**src/rtl/pipe_reg_chain.sv**
```systemverilog
// -----------------------------------------------------------------------------
// pipe_reg_chain
//
// Multi-stage pipeline register. STAGES ranks of WIDTH-bit data, and each rank
// carries a valid bit. A global stall freezes every rank. A flush or reset
// empties the chain. When valid_in is low, a clean bubble (RESET_VAL) enters
// stage 0. Occupancy and empty are kept in registers next to the chain, so
// they need no popcount on the output path.
//
// Optional build macro: PIPE_REG_CHAIN_PARITY_EN
//   When defined, each rank also stores an even-parity bit of its data. The
//   extra output parity_err flags a corrupted entry as it lands in the last
//   rank.
//
// Parameters:
//   WIDTH      data width per stage (>= 1)
//   STAGES     number of register ranks, equal to the latency in cycles (>= 1)
//   RESET_VAL  data loaded on reset, on flush, and for bubbles
//
// Ports:
//   clk        rising-edge clock
//   reset      synchronous, active-high reset
//   d          data into stage 0
//   valid_in   d is a real entry this cycle
//   stall      hold all stages
//   flush      invalidate all stages (overrides stall)
//   q          data of the last stage
//   valid_out  valid bit of the last stage
//   occupancy  number of stages that hold valid entries
//   empty      occupancy == 0
//   parity_err (parity build only) last-stage entry failed its parity check
// -----------------------------------------------------------------------------
module pipe_reg_chain #(
  parameter int              WIDTH     = 64,
  parameter int              STAGES    = 2,
  parameter logic [WIDTH-1:0] RESET_VAL = '0
) (
  input  logic                        clk,
  input  logic                        reset,
  input  logic [WIDTH-1:0]            d,
  input  logic                        valid_in,
  input  logic                        stall,
  input  logic                        flush,
  output logic [WIDTH-1:0]            q,
  output logic                        valid_out,
  output logic [$clog2(STAGES+1)-1:0] occupancy,
  output logic                        empty
`ifdef PIPE_REG_CHAIN_PARITY_EN
  ,
  output logic                        parity_err
`endif
);

  localparam int CW = $clog2(STAGES + 1);

  if (STAGES < 1) begin : g_bad_stages
    $error("pipe_reg_chain: STAGES must be >= 1");
  end
  if (WIDTH < 1) begin : g_bad_width
    $error("pipe_reg_chain: WIDTH must be >= 1");
  end

  logic [WIDTH-1:0] data_q [STAGES];
  logic [STAGES-1:0] valid_q;
  logic [WIDTH-1:0] stage0_d;
  logic [CW-1:0]    occ_next;
  logic             kill;

  // Reset and flush have the same effect on the chain, so one term covers
  // both and reset still takes priority over everything else.
  assign kill = reset | flush;

  // A bubble carries RESET_VAL and never d, so an invalid slot holds no stale
  // or X data.
  assign stage0_d = valid_in ? d : RESET_VAL;

  // NOTE: every always_ff uses only non-blocking assignments. Each rank then
  // samples the old value of its neighbour, and the shift behaves as a true
  // register chain.
  always_ff @(posedge clk) begin
    if (kill) begin
      // NOTE: the data array is reset as well as the valid bits. Downstream
      // logic may read q without checking valid_out, so q must never carry X.
      for (int k = 0; k < STAGES; k++) data_q[k] <= RESET_VAL;
      valid_q <= '0;
    end else if (!stall) begin
      for (int k = STAGES - 1; k > 0; k--) begin
        data_q[k]  <= data_q[k-1];
        valid_q[k] <= valid_q[k-1];
      end
      data_q[0]  <= stage0_d;
      valid_q[0] <= valid_in;
    end
  end

  // q and valid_out come straight from the last-rank flops.
  assign q         = data_q[STAGES-1];
  assign valid_out = valid_q[STAGES-1];

  // One entry may enter while the last one leaves. A full chain always has a
  // valid last rank, so the count stays within 0..STAGES.
  // NOTE: occ_next gets a default before the conditional update. Every path
  // then assigns it, and no latch is inferred.
  always_comb begin
    occ_next = occupancy;
    if (!stall) begin
      occ_next = occupancy + CW'(valid_in) - CW'(valid_q[STAGES-1]);
    end
  end

  always_ff @(posedge clk) begin
    if (kill) begin
      occupancy <= '0;
      empty     <= 1'b1;
    end else begin
      occupancy <= occ_next;
      empty     <= (occ_next == '0);
    end
  end

  occ_matches_popcount: assert property (
    @(posedge clk) disable iff (reset)
      32'(occupancy) == $countones(valid_q)
  );

`ifdef PIPE_REG_CHAIN_PARITY_EN
  logic [STAGES-1:0] par_q;
  logic [WIDTH-1:0]  last_in_data;
  logic              last_in_par;
  logic              last_in_valid;

  // The check runs on the entry about to load into the last rank. The flag
  // therefore lines up with the cycle in which that entry shows on q.
  if (STAGES == 1) begin : g_last_in_input
    always_comb begin
      last_in_data  = stage0_d;
      last_in_par   = ^stage0_d;
      last_in_valid = valid_in;
    end
  end else begin : g_last_in_chain
    always_comb begin
      last_in_data  = data_q[STAGES-2];
      last_in_par   = par_q[STAGES-2];
      last_in_valid = valid_q[STAGES-2];
    end
  end

  always_ff @(posedge clk) begin
    if (kill) begin
      par_q      <= {STAGES{^RESET_VAL}};
      parity_err <= 1'b0;
    end else if (!stall) begin
      for (int k = STAGES - 1; k > 0; k--) par_q[k] <= par_q[k-1];
      par_q[0]   <= ^stage0_d;
      parity_err <= last_in_valid & ((^last_in_data) != last_in_par);
    end
  end
`endif

endmodule
```
**config.mk**
```make
export PLATFORM = asap7
export DESIGN_NAME = pipe_reg_chain
export DESIGN_NICKNAME = d
export VERILOG_FILES = /design/src/rtl/pipe_reg_chain.sv
export SDC_FILE = /design/constraint.sdc
export NUM_CORES = 1
export LEC_CHECK = 0
export ABC_CLOCK_PERIOD_IN_PS = 110
export BUFFER_PORTS_ARGS = -buffer_cell BUFx2_ASAP7_75t_R
export CAP_MARGIN = 0
export CORE_MARGIN = 1
export CORE_UTILIZATION = 45
export CORNER = BC
export CTS_BUF_LIST = BUFx8_ASAP7_75t_R
export CTS_CLUSTER_DIAMETER = 50
export DETAILED_ROUTE_END_ITERATION = 8
export PLACE_DENSITY = 0.7
export SETUP_SLACK_MARGIN = 20.0
export SYNTH_ARGS = -nofsm -noshare
export SYNTH_HDL_FRONTEND = slang
export SYNTH_SLANG_ARGS = --single-unit
```
**constraint.sdc**
```tcl
# times in ps, capacitances in fF
create_clock -name clk -period 110 [get_ports clk]
set_clock_uncertainty 5 [all_clocks]
set_input_delay 11 -clock clk [delete_from_list [all_inputs] [get_ports clk]]
set_output_delay 11 -clock clk [all_outputs]
set_load 2 [all_outputs]
```
======== Yosys cells after proc, flatten, opt, wreduce, memory -nomap -nowiden ========
Memory sizes are Yosys's and may differ from the RTL's.
Cells that the tools add are included.
word-level totals
  register bits ........................... 5
  bits in latches ......................... 0
  RAM bits ................................ 128
  ROM bits ................................ 0
  logic and storage cells ................. 19
  memories ................................ 1
memory list
  name    depth  width  rd ports  clocked after Yosys merged registers in  write ports  line  RTL
  data_q  2      64     2         0                                        2            63    logic [WIDTH-1:0] data_q [STAGES];
cells by class
  add/subtract/negate cells ............... 2
  $mul .................................... 0
  div/mod/pow operators ................... 0
  magnitude comparators ................... 0
  equality and inequality tests ........... 0
  shifts and indexed selects .............. 0
  muxes and demuxes ....................... 9
  bitwise gates (word level) .............. 3
  reductions and logical operators ........ 1
operator list
  cell                       number
  2-to-1 mux 64 bit          3
  2-to-1 mux 1 bit           5
  OR 1 bit                   3
  adder 2 x 1 -> 2 bit       1
  logical NOT 2 bit          1
  2-to-1 mux 2 bit           1
  subtractor 2 x 1 -> 2 bit  1

======== Longest topological paths before layout ========
Gate-level depths: netlist of the first run.
  depth after elaboration ................. 4
  gate-level depth with buffers ........... 5
  depth with buffers taken out ............ 4

======== Least setup slack after synthesis of the first run ========
Ideal clock, no wire load.
  path kind ............................... flip-flop to flip-flop
  start point ............................. register occupancy[0]
  end point ............................... register occupancy[1]
  setup time .............................. 9.2 ps
  arrival time ............................ 117.4 ps
  required time ........................... 95.8 ps
  setup slack ............................. -21.6 ps
  cell stages (with the launch flop) ...... 5
  clock period less this slack ............ 131.6 ps
  path through ............................ DFFHQNx1 > INVx2 > OR3x1 > AND4x1 > AO221x1
on the way
  cells in the longest elaborated chain, start to end .. 3
RTL lines
  element                    line  RTL
  start, declared            46    output logic [$clog2(STAGES+1)-1:0] occupancy,
  start signal, assigned     116   occupancy <= occ_next;
  adder 2 x 1 -> 2 bit       107   occ_next = occupancy + CW'(valid_in) - CW'(valid_q[STAGES-1]);
  subtractor 2 x 1 -> 2 bit  107
  2-to-1 mux 2 bit           106   if (!stall) begin
Every way passes these cells.
A chain may end at the register's enable or synchronous reset.

======== Worst setup path after layout of the first run ========
  start point ............................. register occupancy[0]
  end point ............................... output port occupancy[0]
No word-level cell between the ends.

==> results of run 1 <==
==> where the power goes <==
part / leakage [nW] / internal (mW) / switching, mW
registers: 21.9 / 1.86 / 0.00741
logic: 46.1 / 0.214 / 0.140
clock network: 3.46 / 0.884 / 0.658
==> synthesized netlist by cell type <==
library cell,number
OR2x2,1
NOR2x1,1
BUFx12f,1
XOR2x2,1
BUFx6f,7
INVx2,4
NOR2x2,1
OAI21x1,1
AND4x1,1
OR3x1,5
OA211x2,2
AND2x4,2
AO32x1,64
AO221x1,1
NAND2x1,1
BUFx3,12
AO22x1,66
BUFx2,79
AND3x1,3
INVx1,131
DFFHQNx1,133
==> stage by stage <==
| step | area [sq um] | hold slack (ps) | instances | util, % |
|---|---|---|---|---|
| CTS | 98.2 | -24.4 | 883 | 63.1 |
| finish | 105 | 3.36 | 965 | 67.8 |
| global route | 105 | 2.33 | 965 | 67.8 |
| detailed placement | 78.9 | 23.9 | 668 | 50.7 |
| floorplan | 74.8 | 11.2 | 517 | - |
| global placement | 78.9 | 23.6 | 668 | 50.7 |
==> area by class of cell <==
cell class              count  area share (%)
repair buffers            422            32.8
inverters                 135            5.66
clock inverters            10           0.498
well taps                  92            2.54
clock buffers              21            3.48
multi-input cells         152            18.2
flip-flops and latches    133            36.8
==> cell families (layout without fill, tap and decap cells) <==
kind of cell              after synthesis  after routing  synth area share [%]
AOI/OAI and AO/OA                     134            134                  23.4
xor gates and xnor gates                1              1                 0.226
and+or+nand+nor                        15             17                  2.11
DFF                                   133            133                  54.5
buffers and inverters                 234            588                  19.8
==> worst reg2reg max path, stage delays in order, from the launching register on <==
cell	delay (ps)
DFFHQNx1	42
BUFx3	18
BUFx6f	12
XOR2x2	21
OA211x2	23
OR3x1	21
==> worst paths after layout <==
kind	startpoint	end	cells after the start
setup / recovery	occupancy[0]	occupancy[0]	3
hold / removal	reset	occupancy[0]	5
setup reg to reg	valid_q[1]	empty	5
hold reg to reg	data_q[0][3]	data_q[0][67]	2
==> sequential cells by signal (all words and copies together), names as in the netlist <==
register,flops
empty,1
valid_q,2
occupancy,2
data_q,128
==> per-layer routing <==
layer	GRT usage, %	share of wire, %	vias to the layer above
M1	-	-	2359
M2	16.4	33	3101
M3	17.8	53	348
M4	2.94	8.0	103
M5	4.38	6.3	0
M6	0	0	0
M7	0	0	-
==> repair_timing <==
action | CTS | global route
hold buffers | 149 | 49
pin swaps | 5 | 21
setup buffers | 35 | 30
gates resized for setup | 71 | 16
setup endpoints to repair | 72 | 91
cloned | 0 | 3
endpoints found under the hold margin | 67 | 25
==> results.yml, run 1 <==
run:
  drv_cap: 0
routing:
  ant_nets: 0
  avgViaCountPerCell: 6.13
  dr.pass1.iters: 4
  routed_wl_mm: 1.64
  avgRoutedWirePerCell_microns: 1.70
  drt-initial-drc-count: 56
  m3_length_microns: 868
  routedLengthm2_microns: 537
  vias: 5911
  drc_errors: 0
  route.m4.wl_microns: 132
layout:
  multiInputGateArea_sq_um: 19.2
  syn_to_final_growth_pct: 48.3
  layout_commonest_cell: "BUFx2"
  regArea_sq_um: 38.8
  diodes: 0
  n_fill_cell: 648
  drive_gt1_share_pct: 57.8
  nets: 930
  final_cell_mix: "BUFx2 (260), BUFx3 (144), INVx1 (138)"
yosys:
  synth-seq-cells: 133
  yosysTopAreaCell: "DFFHQNx1"
  yosysWarnings: 1
  ys_top_cells_by_area: "DFFHQNx1 (55%), AO22x1 (12%), AO32x1 (10%), BUFx2 (8.1%), INVx1 (8.1%)"
  yosysSeqAreaShare_pct: 54.5
  syn_avg_cell_area_sq_um: 0.138
  synthCells: 517
  syn_nets: 586
  syn-cell-area_sq_um: 71.1
  synth.distinct_cells: 21
  synth_top_area_share_pct: 54.5
placement:
  dp_slack_ps: -20.6
  place.gp.congestion: 0.549
  dp_hpwl_microns: 908
  portBuffers: 136
floorplanning:
  coreArea_sq_um: 156
  ioPinCount: 137
  die_w_microns: 14.6
  start_util_pct: 45.7
  core.rowCount: 46
  die_area_sq_um: 212
  dieHeight_microns: 14.6
global_routing:
  track_usage_pct: 8.50
  overflow: 0
  grt_max_degree: 33
  grt_pass1_vias: 5381
  grt_pass1_wl_mm: 2.33
clock_network:
  numCtsBuffers: 17
  clock_path_buffers: 2
  h-tree-depth: 4
  clkLatencyLatePin_ps: 50
  numClockSinks: 133
  cts_tree: "built"
  clk_pin_slew_ps: 12
  cts_root_buf: "BUFx8"
pwr:
  p_total_mw: 3.76
  power_density_nw_per_um2: 35700
  ir_worst_vdd_mv: 12.7
  p_leak_nw: 71.4
setup_path:
  worst-path-buf-inv: 3
  path_cells: "INVx2, BUFx3, BUFx6f"
  critPathTopFamily: "flip-flops"
  r2r_setup_slack_ps: -33
  critical_path_class: "reg2out"
  cp_max_fo: 2
  crit_path_end_kind: "output port"
  cp-start-kind: "flip-flop"
  critPathRequiredTime_ps: 94
  arrival_ps: 129
  slowest_stage: "DFFHQNx1"
  cp_slowest_stage_delay_ps: 44
timing:
  period_share_pct: 132
  slew_headroom_pct: 81.3
  finalHoldViolCount: 0
  fin_ws_ps: -35.2
  finalCriticalPeriod_ps: 145
  setup-violations-final: 71
  slew_viol_final: 0
  setup_tns_ps: -1109
  fmax_ghz: 6.89
  rsz0062_at_grt: "yes"
  tightest_slew_ps: 59.8
hold_path:
  hold_path.class: "in2reg"
outcome:
  outcome: "finished with violations"
  violations: "setup timing"
No activity file was read; power rests on OpenSTA's default activity.
==> inputs of run 2 (changes only) <==
--- a/config.mk
+++ b/config.mk
@@ -11,7 +11,7 @@
 export CORE_MARGIN = 1
 export CORE_UTILIZATION = 45
 export CORNER = BC
-export CTS_BUF_LIST = BUFx8_ASAP7_75t_R
+export CTS_BUF_LIST = BUFx8_ASAP7_75t_R BUFx16f_ASAP7_75t_R
 export CTS_CLUSTER_DIAMETER = 50
 export DETAILED_ROUTE_END_ITERATION = 8
 export PLACE_DENSITY = 0.7
==> results.yml, run 2 (synthesis gave the netlist of run 1 again) <==
layout:
  nets: 957
  layout_commonest_cell: "BUFx2"
  top_register: "data_q"
  largest_register_ffs: 128
  diodes: 0
  drive_gt1_share_pct: 59.1
  post-route-util_pct: 70.3
  n_fill_cell: 601
  final_cell_area_sq_um: 109
  syn_to_final_growth_pct: 53.8
  final_cell_mix: "BUFx2 (289), BUFx3 (145), INVx1 (138)"
  top_regs: "data_q (128), occupancy (2), valid_q (2)"
setup_path:
  arrival_ps: 135
  cp-start-kind: "flip-flop"
  crit_path_end_kind: "output port"
  cp_max_fo: 2
  critical_path_class: "reg2out"
  critPathRequiredTime_ps: 94
pwr:
  sw_frac_of_total_pct: 20.5
  power_frac_clock_pct: 52.3
  p_leak_nw: 74.9
  p_total_mw: 4.70
  power_density_nw_per_um2: 43000
  ir_worst_vdd_mv: 15.2
  p_sw_uw: 963
  combPwrFrac_pct: 7.8
  power_frac_seq_pct: 39.9
  internal-power_mw: 3.74
placement:
  place.gp.congestion: 0.549
  dp_hpwl_microns: 908
  dpl_cell_area_sq_um: 78.9
  portBuffers: 136
floorplanning:
  dieHeight_microns: 14.6
  die_area_sq_um: 212
  die_w_microns: 14.6
  coreArea_sq_um: 156
  ioPinCount: 137
  start_util_pct: 45.7
  core.rowCount: 46
outcome:
  outcome: "finished with violations"
  violations: "setup timing"
global_routing:
  overflow: 0
  grt_pass1_wl_mm: 2.36
  track_usage_pct: 8.66
  grt_pass1_vias: 5376
  grt_max_degree: 33
routing:
  drc_errors: 0
  vias: 5989
  avgRoutedWirePerCell_microns: 1.73
  avgViaCountPerCell: 6.04
  ant_nets: 0
  drt-initial-drc-count: 114
  dr.pass1.iters: 4
  routed_wl_mm: 1.72
clock_network:
  numClockSinks: 133
  clkLatencyLatePin_ps: 58
  h-tree-depth: 4
  numCtsBuffers: 17
  cts_tree: "built"
  cts_root_buf: "BUFx8"
  clk_pin_slew_ps: 9
  clock_path_buffers: 2
timing:
  finalCriticalPeriod_ps: 151
  rsz0062_at_grt: "yes"
  slew_headroom_pct: 81.2
  setup_tns_ps: -1750
  setup-violations-final: 71
  finalHoldViolCount: 0
  slew_viol_final: 0
  whs_ps: 0.736
  fmax_ghz: 6.62
  tightest_slew_ps: 60.2
  period_share_pct: 137
  fin_ws_ps: -41.0
run:
  drv_cap: 0
hold_path:
  hold_path.class: "in2reg"
==> run 2: critical path, stage by stage, from the launching register on <==
cell and delay [ps]:
DFFHQNx1 42, INVx2 8, BUFx3 14, BUFx6f 12
==> run 2: final timing paths <==
path	start	endpoint	slack, ps	depth (start not counted)
min reg2reg	data_q[0][26]	data_q[0][90]	34	2
max	occupancy[0]	occupancy[0]	-41	3
min	d[42]	data_q[0][42]	0.7	5
max reg2reg	valid_q[1]	empty	-35	5
==> run 2: timing repair <==
item,CTS,global route
hold buffers,149,82
endpoints found under the hold margin,70,46
gates resized for setup,71,14
setup endpoints to repair,72,87
cloned,0,0
pin swaps,6,11
setup buffers,35,27
==> run 2: metrics by stage <==
step / setup slack [ps] / cells
2_1_floorplan: -21.1 / 517
3_3_place_gp: -19.3 / 668
3_5_place_dp: -20.6 / 668
4_1_cts: -41.4 / 883
5_1_grt: -47.0 / 992
6_report: -41.0 / 992
==> run 2: power by group through the flow <==
stage	registers, mW	clock network (mW)	logic [mW]
after CTS	1.88	2.46	0.289
after detailed placement	1.92	0	0.189
after global placement	1.92	0	0.187
final	1.88	2.46	0.368
after floorplan	1.92	0	0.159
after global routing	1.87	2.54	0.382
==> run 2: final cells by class <==
| cell class | count | area (sq um) | area share, % |
|---|---|---|---|
| inverter | 135 | 5.96 | 5.45 |
| clock inverter | 9 | 0.437 | 0.400 |
| multi-input combinational | 150 | 19.0 | 17.3 |
| tap | 92 | 2.68 | 2.45 |
| clock buffer | 22 | 6.33 | 5.79 |
| timing repair buffer | 451 | 36.2 | 33.1 |
| sequential | 133 | 38.8 | 35.5 |
==> run 2: per-layer routing <==
metal  vias to the layer above  routed length [microns]  part of all wire [%]  global-route usage, %
M7                           -                        0                     0                      0
M6                           0                        0                     0                      0
M5                           2                      109                   6.3                   4.50
M4                         121                      130                   7.6                   3.08
M3                         356                      913                    53                   18.2
M2                        3099                      563                    33                   16.5
M1                        2411                        -                     -                      -
==> inputs of run 3 (changes only) <==
--- a/config.mk
+++ b/config.mk
@@ -14,6 +14,7 @@
 export CTS_BUF_LIST = BUFx8_ASAP7_75t_R BUFx16f_ASAP7_75t_R
 export CTS_CLUSTER_DIAMETER = 50
 export DETAILED_ROUTE_END_ITERATION = 8
+export MAX_ROUTING_LAYER = M5
 export PLACE_DENSITY = 0.7
 export SETUP_SLACK_MARGIN = 20.0
 export SYNTH_ARGS = -nofsm -noshare
==> results.yml, run 3 (synthesis gave the netlist of run 1 again) <==
outcome:
  outcome: "finished with violations"
  violations: "setup timing"
floorplanning:
  ioPinCount: 137
  die_area_sq_um: 212
  coreArea_sq_um: 156
  start_util_pct: 45.7
  core.rowCount: 46
  dieHeight_microns: 14.6
  die_w_microns: 14.6
pwr:
  p_sw_uw: 996
  ir_worst_vdd_mv: 14.6
  p_leak_nw: 74.8
  power_frac_clock_pct: 52.8
  sw_frac_of_total_pct: 21.0
  power_frac_seq_pct: 39.6
  combPwrFrac_pct: 7.7
  internal-power_mw: 3.74
  power_density_nw_per_um2: 43400
layout:
  syn_to_final_growth_pct: 53.4
  n_fill_cell: 609
  drive_gt1_share_pct: 59.3
  nets: 948
  top_register: "data_q"
  layout_commonest_cell: "BUFx2"
  largest_register_ffs: 128
  top_regs: "data_q (128), occupancy (2), valid_q (2)"
  final_cell_mix: "BUFx2 (281), BUFx3 (146), INVx1 (133), DFFHQNx1 (133), AO32x1 (64)"
  final_cell_count_no_fill: 983
  diodes: 0
run:
  drv_cap: 0
global_routing:
  grt_max_degree: 33
  grt_pass1_vias: 5322
  grt_pass1_wl_mm: 2.38
  track_usage_pct: 11.3
  overflow: 0
timing:
  slew_viol_final: 0
  whs_ps: 1.18
  rsz0062_at_grt: "yes"
  finalHoldViolCount: 0
  setup-violations-final: 71
  tightest_slew_ps: 52.0
  slew_headroom_pct: 83.7
  period_share_pct: 137
  fin_ws_ps: -40.7
  fmax_ghz: 6.63
  finalCriticalPeriod_ps: 151
clock_network:
  clk_pin_slew_ps: 9
  clkLatencyLatePin_ps: 58
  cts_root_buf: "BUFx8"
  numClockSinks: 133
  h-tree-depth: 4
  clock_path_buffers: 2
  cts_tree: "built"
  numCtsBuffers: 17
setup_path:
  r2r_setup_slack_ps: -33
  slowest_stage: "DFFHQNx1"
  worstSetupStartpoint: "occupancy[0]"
  reg2reg_depth: 6
  cp-start-kind: "flip-flop"
  r2r_start: "valid_q[1]"
  cp_slowest_stage_delay_ps: 42
  critPathRequiredTime_ps: 94
  path_cells: "INVx2, BUFx3, BUFx6f"
  reg2reg_to: "occupancy[1]"
  crit_path_end_kind: "output port"
  critical_path_class: "reg2out"
  cp_max_fo: 3
  arrival_ps: 135
  endpoint: "occupancy[0]"
placement:
  place.gp.congestion: 0.601
  portBuffers: 136
  dp_hpwl_microns: 933
  dp_cells: 669
hold_path:
  hold_path.class: "in2reg"
routing:
  dr.pass1.iters: 4
  drt-initial-drc-count: 122
  route.m4.wl_microns: 133
  routedLengthm2_microns: 568
  avgViaCountPerCell: 6.01
  avgRoutedWirePerCell_microns: 1.74
  vias: 5910
  drc_errors: 0
  m3_length_microns: 901
  routed_wl_mm: 1.71
  ant_nets: 0
==> run 3: cell count changes in the layout (fill, tap and decap cells not counted), moves of 2 or more <==
cell,delta
BUFx2,-8
BUFx6f,-6
INVx2,+6
INVx1,-5
BUFx12f,+3
BUFx8,-2
==> run 3: metal layers <==
layer / global-route usage (%) / part of all wire (%) / vias up
M1: - / - / 2393
M2: 17.3 / 33 / 3043
M3: 18.0 / 53 / 366
M4: 2.84 / 7.8 / 108
M5: 4.31 / 6.1 / 0
M6: - / 0 / 0
M7: - / 0 / -
==> run 3: what timing repair did <==
item	in CTS	in global routing
gates cloned	0	0
endpoints found under the setup margin	72	95
setup buffers	37	24
hold buffers	149	73
pin swaps	4	29
hold endpoints to repair	71	38
resized for setup	71	15
==> run 3: worst min-delay path by stage <==
stage                     startpoint       endpoint  slack (ps)  depth (start not counted)
after global placement          d[0]   data_q[0][0]          24                          2
after detailed placement        d[0]   data_q[0][0]          24                          2
final                          d[52]  data_q[0][52]           1                          5
after floorplan                d[57]  data_q[0][57]          11                          1
after CTS                      d[15]  data_q[0][15]         -34                          2
after global routing           d[58]  data_q[0][58]       0.004                          5
==> run 3: power by group through the flow <==
stage	Sequential (mW)	Combinational, mW	Clock, mW
after floorplan	1.92	0.159	0
final	1.88	0.363	2.50
after global routing	1.87	0.377	2.57
after detailed placement	1.92	0.190	0
after global placement	1.92	0.187	0
after CTS	1.88	0.289	2.50
==> run 3: cell type report <==
cell class	count	area, sq um	area share (%)
timing repair buffer	442	35.8	32.8
sequential	133	38.8	35.6
tap	92	2.68	2.46
multi-input combinational	150	19.0	17.4
inverter	135	5.96	5.47
clock inverter	10	0.598	0.548
clock buffer	21	6.30	5.77
==> run 3: per-stage QoR <==
stage	setup TNS (ps)	util [%]	setup WS [ps]	instance area (sq um)	power, mW
after global placement	-2212	50.7	-21.5	78.9	2.11
final	-1696	70.1	-40.7	109	4.74
after CTS	-1718	64.9	-41.1	101	4.67
after global routing	-2039	70.1	-46.1	109	4.82
after detailed placement	-2445	50.7	-23.5	78.9	2.11
after floorplan	-49.9	-	-21.1	74.8	2.08
==> run 3: critical path, delay by kind of cell, from the launching register on <==
kind / cells / cell delay (ps)
flip-flops: 1 / 42
buffers and inverters: 3 / 35
